===== src/rtl/riscv_alu_pkg.sv =====
// Shared opcodes, FSM encoding and helpers for the ALU/MDU execute unit.
package riscv_alu_pkg;

  localparam logic [3:0] ALU_AND  = 4'd0;
  localparam logic [3:0] ALU_OR   = 4'd1;
  localparam logic [3:0] ALU_ADD  = 4'd2;
  localparam logic [3:0] ALU_SLTU = 4'd3;
  localparam logic [3:0] ALU_SUB  = 4'd6;
  localparam logic [3:0] ALU_SLT  = 4'd7;
  localparam logic [3:0] ALU_MUL  = 4'd8;
  localparam logic [3:0] ALU_MULH = 4'd9;
  localparam logic [3:0] ALU_DIV  = 4'd10;
  localparam logic [3:0] ALU_DIVU = 4'd11;
  localparam logic [3:0] ALU_NOR  = 4'd12;
  localparam logic [3:0] ALU_REM  = 4'd13;
  localparam logic [3:0] ALU_REMU = 4'd14;

  typedef enum logic [1:0] {
    ST_IDLE = 2'd0,
    ST_MUL  = 2'd1,
    ST_DIV  = 2'd2,
    ST_DONE = 2'd3
  } state_t;

  // Widest XLEN the magnitude helper supports; callers zero-extend and truncate.
  localparam int MAG_W = 64;

  // Two's-complement magnitude: negate when the sign flag is set, else pass through.
  function automatic logic [MAG_W-1:0] twos_mag(input logic [MAG_W-1:0] value,
                                                input logic             negative);
    return negative ? (~value + MAG_W'(1)) : value;
  endfunction

endpackage


===== src/rtl/riscv_alu_mdu_divider.sv =====
// Restoring radix-2 divider on unsigned magnitudes, one quotient bit per cycle.
// o_quotient/o_remainder show the values after the current step, so the parent
// can register the final answer on the same edge that o_done is high.
module riscv_iter_divider
  import riscv_alu_pkg::*;
#(
  parameter int XLEN = 32
) (
  input  logic            clk,
  input  logic            rst_n,
  input  logic            i_start,
  input  logic [XLEN-1:0] i_dividend,
  input  logic [XLEN-1:0] i_divisor,
  output logic            o_done,
  output logic [XLEN-1:0] o_quotient,
  output logic [XLEN-1:0] o_remainder
);

  localparam int CW = $clog2(XLEN + 1);

  logic            r_busy;
  logic [CW-1:0]   r_count;
  logic [XLEN-1:0] r_rem;
  logic [XLEN-1:0] r_quot;
  logic [XLEN-1:0] r_divisor;

  logic [XLEN:0]   w_shift;
  logic [XLEN:0]   w_diff;
  logic            w_fits;

  // Shift in the next dividend bit and try subtracting the divisor.
  assign w_shift     = {r_rem, r_quot[XLEN-1]};
  assign w_diff      = w_shift - {1'b0, r_divisor};
  assign w_fits      = ~w_diff[XLEN];
  assign o_remainder = w_fits ? w_diff[XLEN-1:0] : w_shift[XLEN-1:0];
  assign o_quotient  = {r_quot[XLEN-2:0], w_fits};
  assign o_done      = r_busy && (r_count == CW'(1));

  // Load operands on start, then run XLEN restoring steps.
  always_ff @(posedge clk or negedge rst_n) begin
    if (!rst_n) begin
      r_busy    <= 1'b0;
      r_count   <= '0;
      r_rem     <= '0;
      r_quot    <= '0;
      r_divisor <= '0;
    end else if (i_start) begin
      r_busy    <= 1'b1;
      r_count   <= CW'(XLEN);
      r_rem     <= '0;
      r_quot    <= i_dividend;
      r_divisor <= i_divisor;
    end else if (r_busy) begin
      r_rem   <= o_remainder;
      r_quot  <= o_quotient;
      r_count <= r_count - CW'(1);
      if (o_done) r_busy <= 1'b0;
    end
  end

endmodule


===== src/rtl/riscv_alu_mdu.sv =====
// Handshaked execute-stage ALU with iterative RV32M multiply/divide.
// Logic ops and divide special cases finish in one cycle; MUL/MULH iterate
// shift-add unless FAST_MUL, DIV/REM iterate in riscv_iter_divider.
module riscv_alu_mdu
  import riscv_alu_pkg::*;
#(
  parameter int XLEN     = 32,
  parameter bit FAST_MUL = 1'b0
) (
  input  logic            clk,
  input  logic            rst_n,
  input  logic            i_in_valid,
  output logic            o_in_ready,
  input  logic [3:0]      i_alu_ctl,
  input  logic [XLEN-1:0] i_a,
  input  logic [XLEN-1:0] i_b,
  output logic            o_out_valid,
  input  logic            i_out_ready,
  output logic [XLEN-1:0] o_result,
  output logic            o_zero
);

  localparam int CW = $clog2(XLEN + 1);

  state_t            r_state;
  state_t            w_next_state;
  logic [3:0]        r_op;
  logic              r_neg;
  logic [CW-1:0]     r_count;
  logic [2*XLEN-1:0] r_mcand;
  logic [2*XLEN-1:0] r_prod;
  logic [XLEN-1:0]   r_mplier;
  logic [XLEN-1:0]   r_result;
  logic              r_zero;

  logic              w_accept;
  logic              w_is_mul, w_is_div, w_div_signed, w_take_mag;
  logic              w_div_by_zero, w_div_ovf, w_to_mul, w_to_div, w_res_neg;
  logic [XLEN-1:0]   w_a_mag, w_b_mag, w_single_result;
  logic [2*XLEN-1:0] w_a_sx, w_b_sx, w_fast_prod;
  logic [2*XLEN-1:0] w_mul_sum, w_mul_full;
  logic [XLEN-1:0]   w_mul_result;
  logic              w_mul_last;
  logic              w_div_done;
  logic [XLEN-1:0]   w_div_quot, w_div_rem, w_div_result;

  assign w_accept      = i_in_valid && o_in_ready;
  assign w_is_mul      = (i_alu_ctl == ALU_MUL) || (i_alu_ctl == ALU_MULH);
  assign w_is_div      = (i_alu_ctl == ALU_DIV) || (i_alu_ctl == ALU_DIVU) ||
                         (i_alu_ctl == ALU_REM) || (i_alu_ctl == ALU_REMU);
  assign w_div_signed  = (i_alu_ctl == ALU_DIV) || (i_alu_ctl == ALU_REM);
  assign w_take_mag    = w_is_mul || w_div_signed;
  assign w_div_by_zero = (i_b == '0);
  assign w_div_ovf     = w_div_signed && (i_a == {1'b1, {(XLEN-1){1'b0}}}) && (i_b == '1);
  assign w_to_mul      = w_is_mul && !FAST_MUL;
  assign w_to_div      = w_is_div && !w_div_by_zero && !w_div_ovf;

  // Iterative units work on magnitudes; the sign is reapplied at the end.
  assign w_a_mag   = XLEN'(twos_mag(MAG_W'(i_a), w_take_mag && i_a[XLEN-1]));
  assign w_b_mag   = XLEN'(twos_mag(MAG_W'(i_b), w_take_mag && i_b[XLEN-1]));
  assign w_res_neg = (i_alu_ctl == ALU_REM) ? i_a[XLEN-1]
                                            : (w_take_mag && (i_a[XLEN-1] ^ i_b[XLEN-1]));

  assign w_a_sx      = {{XLEN{i_a[XLEN-1]}}, i_a};
  assign w_b_sx      = {{XLEN{i_b[XLEN-1]}}, i_b};
  assign w_fast_prod = $signed(w_a_sx) * $signed(w_b_sx);

  // Result of every operation that completes in the accept cycle.
  always_comb begin
    // NOTE: default first so every path assigns the output and no latch is inferred.
    w_single_result = '0;
    case (i_alu_ctl)
      ALU_AND:  w_single_result = i_a & i_b;
      ALU_OR:   w_single_result = i_a | i_b;
      ALU_ADD:  w_single_result = i_a + i_b;
      ALU_SUB:  w_single_result = i_a - i_b;
      ALU_SLTU: w_single_result = XLEN'(i_a < i_b);
      ALU_SLT:  w_single_result = XLEN'($signed(i_a) < $signed(i_b));
      ALU_NOR:  w_single_result = ~(i_a | i_b);
      ALU_MUL:  w_single_result = w_fast_prod[XLEN-1:0];
      ALU_MULH: w_single_result = w_fast_prod[2*XLEN-1:XLEN];
      ALU_DIV, ALU_DIVU: begin
        if (w_div_by_zero)  w_single_result = '1;
        else if (w_div_ovf) w_single_result = i_a;
      end
      ALU_REM, ALU_REMU: begin
        if (w_div_by_zero) w_single_result = i_a;
      end
      default: w_single_result = '0;
    endcase
  end

  // One shift-add step; the final step also applies the sign and picks the half.
  assign w_mul_sum    = r_prod + (r_mplier[0] ? r_mcand : '0);
  assign w_mul_full   = r_neg ? (~w_mul_sum + (2*XLEN)'(1)) : w_mul_sum;
  assign w_mul_result = (r_op == ALU_MULH) ? w_mul_full[2*XLEN-1:XLEN] : w_mul_full[XLEN-1:0];
  assign w_mul_last   = (r_count == CW'(1));

  riscv_iter_divider #(.XLEN(XLEN)) u_divider (
    .clk         (clk),
    .rst_n       (rst_n),
    .i_start     (w_accept && w_to_div),
    .i_dividend  (w_a_mag),
    .i_divisor   (w_b_mag),
    .o_done      (w_div_done),
    .o_quotient  (w_div_quot),
    .o_remainder (w_div_rem)
  );

  assign w_div_result = XLEN'(twos_mag(MAG_W'(((r_op == ALU_REM) || (r_op == ALU_REMU))
                                              ? w_div_rem : w_div_quot), r_neg));

  // State register.
  always_ff @(posedge clk or negedge rst_n) begin
    // NOTE: non-blocking assignments so all flops update together on the edge.
    if (!rst_n) r_state <= ST_IDLE;
    else        r_state <= w_next_state;
  end

  // Next-state logic.
  always_comb begin
    w_next_state = r_state;
    case (r_state)
      ST_IDLE: if (w_accept) w_next_state = w_to_mul ? ST_MUL : (w_to_div ? ST_DIV : ST_DONE);
      ST_MUL:  if (w_mul_last) w_next_state = ST_DONE;
      ST_DIV:  if (w_div_done) w_next_state = ST_DONE;
      ST_DONE: if (i_out_ready) w_next_state = ST_IDLE;
      default: w_next_state = ST_IDLE;
    endcase
  end

  // Handshake outputs decoded from state.
  always_comb begin
    o_in_ready  = (r_state == ST_IDLE);
    o_out_valid = (r_state == ST_DONE);
  end

  assign o_result = r_result;
  assign o_zero   = r_zero;

  // Operand capture, multiply iteration and result/zero registers.
  always_ff @(posedge clk or negedge rst_n) begin
    if (!rst_n) begin
      r_op     <= '0;
      r_neg    <= 1'b0;
      r_count  <= '0;
      r_mcand  <= '0;
      r_prod   <= '0;
      r_mplier <= '0;
      r_result <= '0;
      r_zero   <= 1'b0;
    end else if (w_accept) begin
      r_op     <= i_alu_ctl;
      r_neg    <= w_res_neg;
      r_count  <= CW'(XLEN);
      r_mcand  <= {{XLEN{1'b0}}, w_a_mag};
      r_prod   <= '0;
      r_mplier <= w_b_mag;
      if (!w_to_mul && !w_to_div) begin
        r_result <= w_single_result;
        r_zero   <= (w_single_result == '0);
      end
    end else if (r_state == ST_MUL) begin
      r_prod   <= w_mul_sum;
      r_mcand  <= r_mcand << 1;
      r_mplier <= r_mplier >> 1;
      r_count  <= r_count - CW'(1);
      if (w_mul_last) begin
        r_result <= w_mul_result;
        r_zero   <= (w_mul_result == '0);
      end
    end else if ((r_state == ST_DIV) && w_div_done) begin
      r_result <= w_div_result;
      r_zero   <= (w_div_result == '0);
    end
  end

endmodule


===== config.mk =====
export PLATFORM = asap7
export DESIGN_NAME = riscv_alu_mdu
export DESIGN_NICKNAME = d
export VERILOG_FILES = /design/src/rtl/riscv_alu_pkg.sv /design/src/rtl/riscv_alu_mdu_divider.sv /design/src/rtl/riscv_alu_mdu.sv
export SDC_FILE = /design/constraint.sdc
export NUM_CORES = 2
export LEC_CHECK = 0
export ABC_AREA = 1
export BUFFER_PORTS_ARGS = -buffer_cell BUFx3_ASAP7_75t_R
export CAP_MARGIN = 5
export CORE_UTILIZATION = 55
export CORNER = BC
export CTS_CLUSTER_SIZE = 14
export DETAILED_ROUTE_END_ITERATION = 7
export GPL_TIMING_DRIVEN = 1
export MAX_ROUTING_LAYER = M5
export PLACE_DENSITY = 0.73
export SYNTH_ARGS = -nofsm -noshare
export SYNTH_HDL_FRONTEND = slang
export SYNTH_SLANG_ARGS = --single-unit

===== constraint.sdc =====
# times in ps, capacitances in fF
create_clock -name clk -period 1160 [get_ports clk]
set_input_delay 116 -clock clk [delete_from_list [all_inputs] [get_ports clk]]
set_output_delay 116 -clock clk [all_outputs]
set_load 3 [all_outputs]

**After elaboration in Yosys (flattened, before gate mapping)**

Cells that the tools add are included.
W data, S select, Z words.

- Bits in registers: 309
- Output and inout bits: 35
- Logic and storage cells: 147

- $add $sub $neg: 10
- $mul: 1
- $lt $le $gt $ge: 2
- Equal/unequal tests: 28
- Mux-type cells: 47
- Bitwise gates (word level): 9
- Reduce and logical (&&, ||, !) cells: 36

Operators by type and width:

| cell | number |
|---|---|
| $mux W32 | 20 |
| $mux W64 | 6 |
| $pmux W32 S11 | 1 |
| $logic_not A32 Y1 | 4 |
| $not A32 Y32 | 4 |
| $add A32 B1 Y32 const B | 3 |
| $add A64 B1 Y64 const B | 1 |
| $add A64 B64 Y64 | 1 |
| $eq A32 B32 Y1 const B | 2 |
| $lt A32 B32 Y1 | 2 |
| $mul A32 B32 Y64 | 1 |
| $not A64 Y64 | 1 |
| $eq A4 B4 Y1 const B | 10 |
| $sub A33 B32 Y33 | 1 |
| $add A32 B32 Y32 | 1 |
| $and A32 B32 Y32 | 1 |
| $or A32 B32 Y32 | 1 |
| $sub A32 B32 Y32 | 1 |
| $mux W6 | 4 |
| $eq A6 B1 Y1 const B | 2 |
| $logic_and A1 B1 Y1 | 12 |
| $sub A6 B1 Y6 const B | 2 |
| $mux W1 | 10 |
| $mux W2 | 5 |
| other kinds (20) | 37 |

**Depth between registers and ports, before layout**

- Depth in word-level cells: 10
- Mapped depth: 41
- Mapped depth without buffers: 38

**Cells and area by module**

Synthesis repeated with hierarchy kept, for this count alone.

- Cell total of the unflattened synthesis: 9757
- Area, all modules: 1030.296 sq um

Modules (own cells, without submodules):

| module | times used | cells an instance | area each (sq um) | sequential area each (sq um) |
|---|---|---|---|---|
| riscv_alu_mdu | 1 | 8638 | 895.314 | 78.090 |
| riscv_iter_divider | 1 | 1119 | 134.982 | 39.045 |

**Worst setup path before layout**

OpenSTA, ideal clock, no wires.

- Path kind: in2reg
- Start point: input port i_a[31]
- End point: register r_zero, in the netlist o_zero
- Data arrival time: 981.4 ps
- Path slack: 171.8 ps
- Cell stages on the path: 36
- Path through: BUFx2 BUFx2 BUFx2 BUFx2 AND2x2 XOR2x2 INVx1 FAx1 AND3x1 AO21x1 OR2x2 AND2x2 INVx1 FAx1 INVx1 FAx1 INVx1 FAx1 INVx1 FAx1 XOR2x2 AND3x1 AND2x2 AND2x2 AND2x2 AO221x1 AO21x1 XNOR2x2 OAI21x1 NOR2x1 NAND2x1 NOR2x1 NAND2x1 NOR2x1 AOI21x1 AOI21x1

- Longest elaborated chain between the ends: 9

RTL lines:

| item | line | RTL |
|---|---|---|
| start: declaration | riscv_alu_mdu.sv:15 | `input logic [XLEN-1:0] i_a,` |
| branches (longest 9 deep; another with $mul A32 B32 Y64) | n/a |  |
| end signal: assignment | riscv_alu_mdu.sv:161 | `r_zero <= (w_single_result == '0);` |
| end signal: assignment | riscv_alu_mdu.sv:170 | `r_zero <= (w_mul_result == '0);` |
| end signal: assignment | riscv_alu_mdu.sv:174 | `r_zero <= (w_div_result == '0);` |
| end: declaration | riscv_alu_mdu.sv:34 | `logic r_zero;` |

Parallel ways; which one is timed is not known. The select of a mux whose other input is x is not followed.
A chain may end at the register's enable or synchronous reset.

**Final worst setup path**

- Start point: input port i_b[7]
- End point: register r_zero, in the netlist o_zero

- Longest elaborated chain between the ends: 8

RTL lines:

| item | line | RTL |
|---|---|---|
| start: declaration | riscv_alu_mdu.sv:16 | `input logic [XLEN-1:0] i_b,` |
| branches (longest 8 deep; another with $mul A32 B32 Y64) | n/a |  |

Parallel ways; which one is timed is not known. The select of a mux whose other input is x is not followed.

==> results_dict.tcl <==
set metrics [dict create \
    status "finished, violations left" \
    violations "max-slew violations" \
    fmax_ghz 1.02 \
    pre_cts_ws_ps 127 \
    hold_viol_final 0 \
    end_kind "flop" \
    cts_tree "done" \
    required_ps 1221 \
    place.gp.congestion 0.810 \
    clk_pin_slew_ps 10 \
    crit_fanout 35 \
    setup_slack_ps 182 \
    grt_pass1_wl_mm 39.9 \
    area_growth_pct 1.38 \
    num_vias 75900 \
    port_buffers 106 \
    ys.flop_type "DFFASRHQNx1" \
    holdBufCountCts 0 \
    grt_use_total_pct 20.6 \
    cts_resized 0 \
    post-route-period-util_pct 84.3 \
    crit_path_start_kind "primary input" \
    slew_headroom_pct -0.207 \
    cts_root_buffer "BUFx8" \
    startpoint "i_b[7]" \
    antenna_cells 0 \
    cts_buffers 26 \
    htreeDepth 1 \
    cts_buffer_depth 3 \
    drv_cap 0 \
    wl_per_cell_um 2.70 \
    setup_violations 0 \
    whs_ps 38.8 \
    grt-ovfl-total 0 \
    cts_sinks 309 \
    final_nets 10400 \
    fin_skew_ps 10.1 \
    initial_core_util_pct 55.6 \
    io_pins 107 \
    ys_types 49 \
    drtPass1Iterations 5 \
    synth_common_cells "INVx1, AND2x2, FAx1" \
    num_rows 156 \
    hp-start "o_result[10]$_DFFE_PN0P_" \
    coreArea_mm2 0.00179 \
    reg2reg_depth 37 \
    final_max_slew_viol_count 6 \
    die_w_um 44.5 \
    die_area_mm2 0.00198 \
    clk-insertion-delay-late_ps 76 \
    synth.avg_cell_area_um2 0.107 \
    grt_max_degree 121 \
    drtIter0Drc 2230 \
    die_h_um 44.5 \
    drc 0 \
    num-fill-cells 9567 \
    min_period_ps 978 \
    synth.area.top_cells "FAx1, DFFASRHQNx1, AND2x2" \
    cp_slowest_cell "FAx1" \
    tightest_slew_ps 321 \
    ant_nets 0 \
    ys_seq_area_share_pct 11.8 \
    yosys_warnings 1 \
    ys_ff_latch 309 \
    min_path_cells 1 \
    grt_pass1_vias 69600 \
    synth_cells 9312 \
    r2r_end "o_zero$_DFFE_PN0P_" \
    synthArstFlopShare_pct 100 \
    synth_most_common_cell "INVx1" \
    viasPerCell 7.79 \
    cpPeakStageDelay_ps 106 \
    yosys.area.top_type "FAx1" \
    criticalPathCategory "primary input to flop" \
    rrSetupSlack_ps 455 \
    fin_tns_setup_ps 0 \
    rsz0062_at_grt "no" \
    layout-drive-gt1-share_pct 24.4 \
    min_to "o_result[10]$_DFFE_PN0P_" \
    yosys.area.top_type_share_pct 20.9 \
    post-dp-hpwl_mm 20.6 \
    syn-cell-area_um2 992 \
    hold_class "flop to flop" \
    arrival_ps 1039 \
    post_cts.repair.setup_buffers 0 \
    r2r-start "u_divider.r_divisor[0]$_DFFE_PN0P_" \
    routed_wirelength_mm 26.3 \
]
[placed cells by master, fill, tap and decap left out, types with 28 or more instances in the layout]
| master | netlist | layout |
|---|---|---|
| TIEHIx1 | 1 | 309 |
| AND3x1 | 169 | 168 |
| INVx1 | 2552 | 2548 |
| DFFASRHQNx1 | 309 | 309 |
| AOI21x1 | 273 | 273 |
| AO221x1 | 125 | 125 |
| AO32x1 | 155 | 155 |
| OAI22x1 | 29 | 29 |
| XOR2x2 | 409 | 409 |
| NAND2x1 | 400 | 400 |
| OAI21x1 | 208 | 208 |
| XNOR2x2 | 135 | 135 |
| OR2x2 | 32 | 32 |
| FAx1 | 1015 | 1015 |
| AO21x1 | 624 | 623 |
| NOR2x1 | 725 | 725 |
| NAND3x1 | 51 | 51 |
| AND2x2 | 1290 | 1290 |
| OA21x2 | 146 | 146 |
| BUFx3 | 4 | 123 |
| AO22x1 | 28 | 28 |
[metal layers]
| layer | routed length, um | vias to the layer above | GRT usage, % |
|---|---|---|---|
| M1 | - | 25500 | - |
| M2 | 8060 | 42800 | 36.9 |
| M3 | 13300 | 7063 | 33.6 |
| M4 | 4340 | 558 | 4.27 |
| M5 | 641 | 0 | 2.02 |
| M6 | 0 | 0 | - |
| M7 | 0 | - | - |
[cells by family (layout without fill, tap and decap cells)]
logic type               after synthesis  after routing  share of synthesized area, %
buffers and inverters               2988           2722                          14.5
XOR/XNOR                             544            544                          8.80
AO/OA/AOI/OAI                       1679           1679                          18.6
flip-flops                           309            309                          11.8
other                                  1            309                       0.00441
AND/OR/NAND/NOR                     2760           2760                          25.2
adder cells (fa/ha/maj)             1031           1031                          21.1
[critical path, delay by kind of cell]
kind | cells | cell delay [ps]
and+or+nand+nor | 10 | 172
buffers and inverters | 7 | 182
AOI/OAI and AO/OA | 10 | 165
xor gates and xnor gates | 3 | 90
adders and majority gates | 5 | 285
[layout make-up]
cell class	instances	area, um2	share of cell area [%]
Multi-Input combinational cell	6014	731	72.7
Sequential cell	309	117	11.6
Inverter	2563	112	11.2
Tie cell	309	13.5	1.34
Timing Repair Buffer	130	11.8	1.17
Tap cell	391	11.4	1.13
Clock buffer	28	8.30	0.825
Clock inverter	1	0.321	0.0319
[stage by stage]
step	util (%)	cell area (um2)	instances
floorplan	-	1010	9620
global placement	55.8	997	9716
detailed placement	55.8	997	9716
CTS	56.3	1010	9745
global route	56.3	1010	9745
finish	56.3	1010	9745
[how the worst max path moves through the flow]
stage                              end  cells after the start
finish              o_zero$_DFFE_PN0P_                     35
floorplan           o_zero$_DFFE_PN0P_                     36
detailed placement  o_zero$_DFFE_PN0P_                     35
global route        o_zero$_DFFE_PN0P_                     35
CTS                 o_zero$_DFFE_PN0P_                     35
global placement    o_zero$_DFFE_PN0P_                     35
[state kept, by name (all words and copies together), names as in the netlist]
register and flops:
o_zero 1, r_op 4, u_divider.r_quot 32, u_divider.r_busy 1, r_mplier 32, r_mcand 64
u_divider.r_count 6, r_count 6, r_prod 64, o_result 32, u_divider.r_divisor 32, r_neg 1
u_divider.r_rem 32, r_state 2
Power is not shown: default switching activity piles up to over one toggle a cycle in this logic, so the estimate is an artifact.
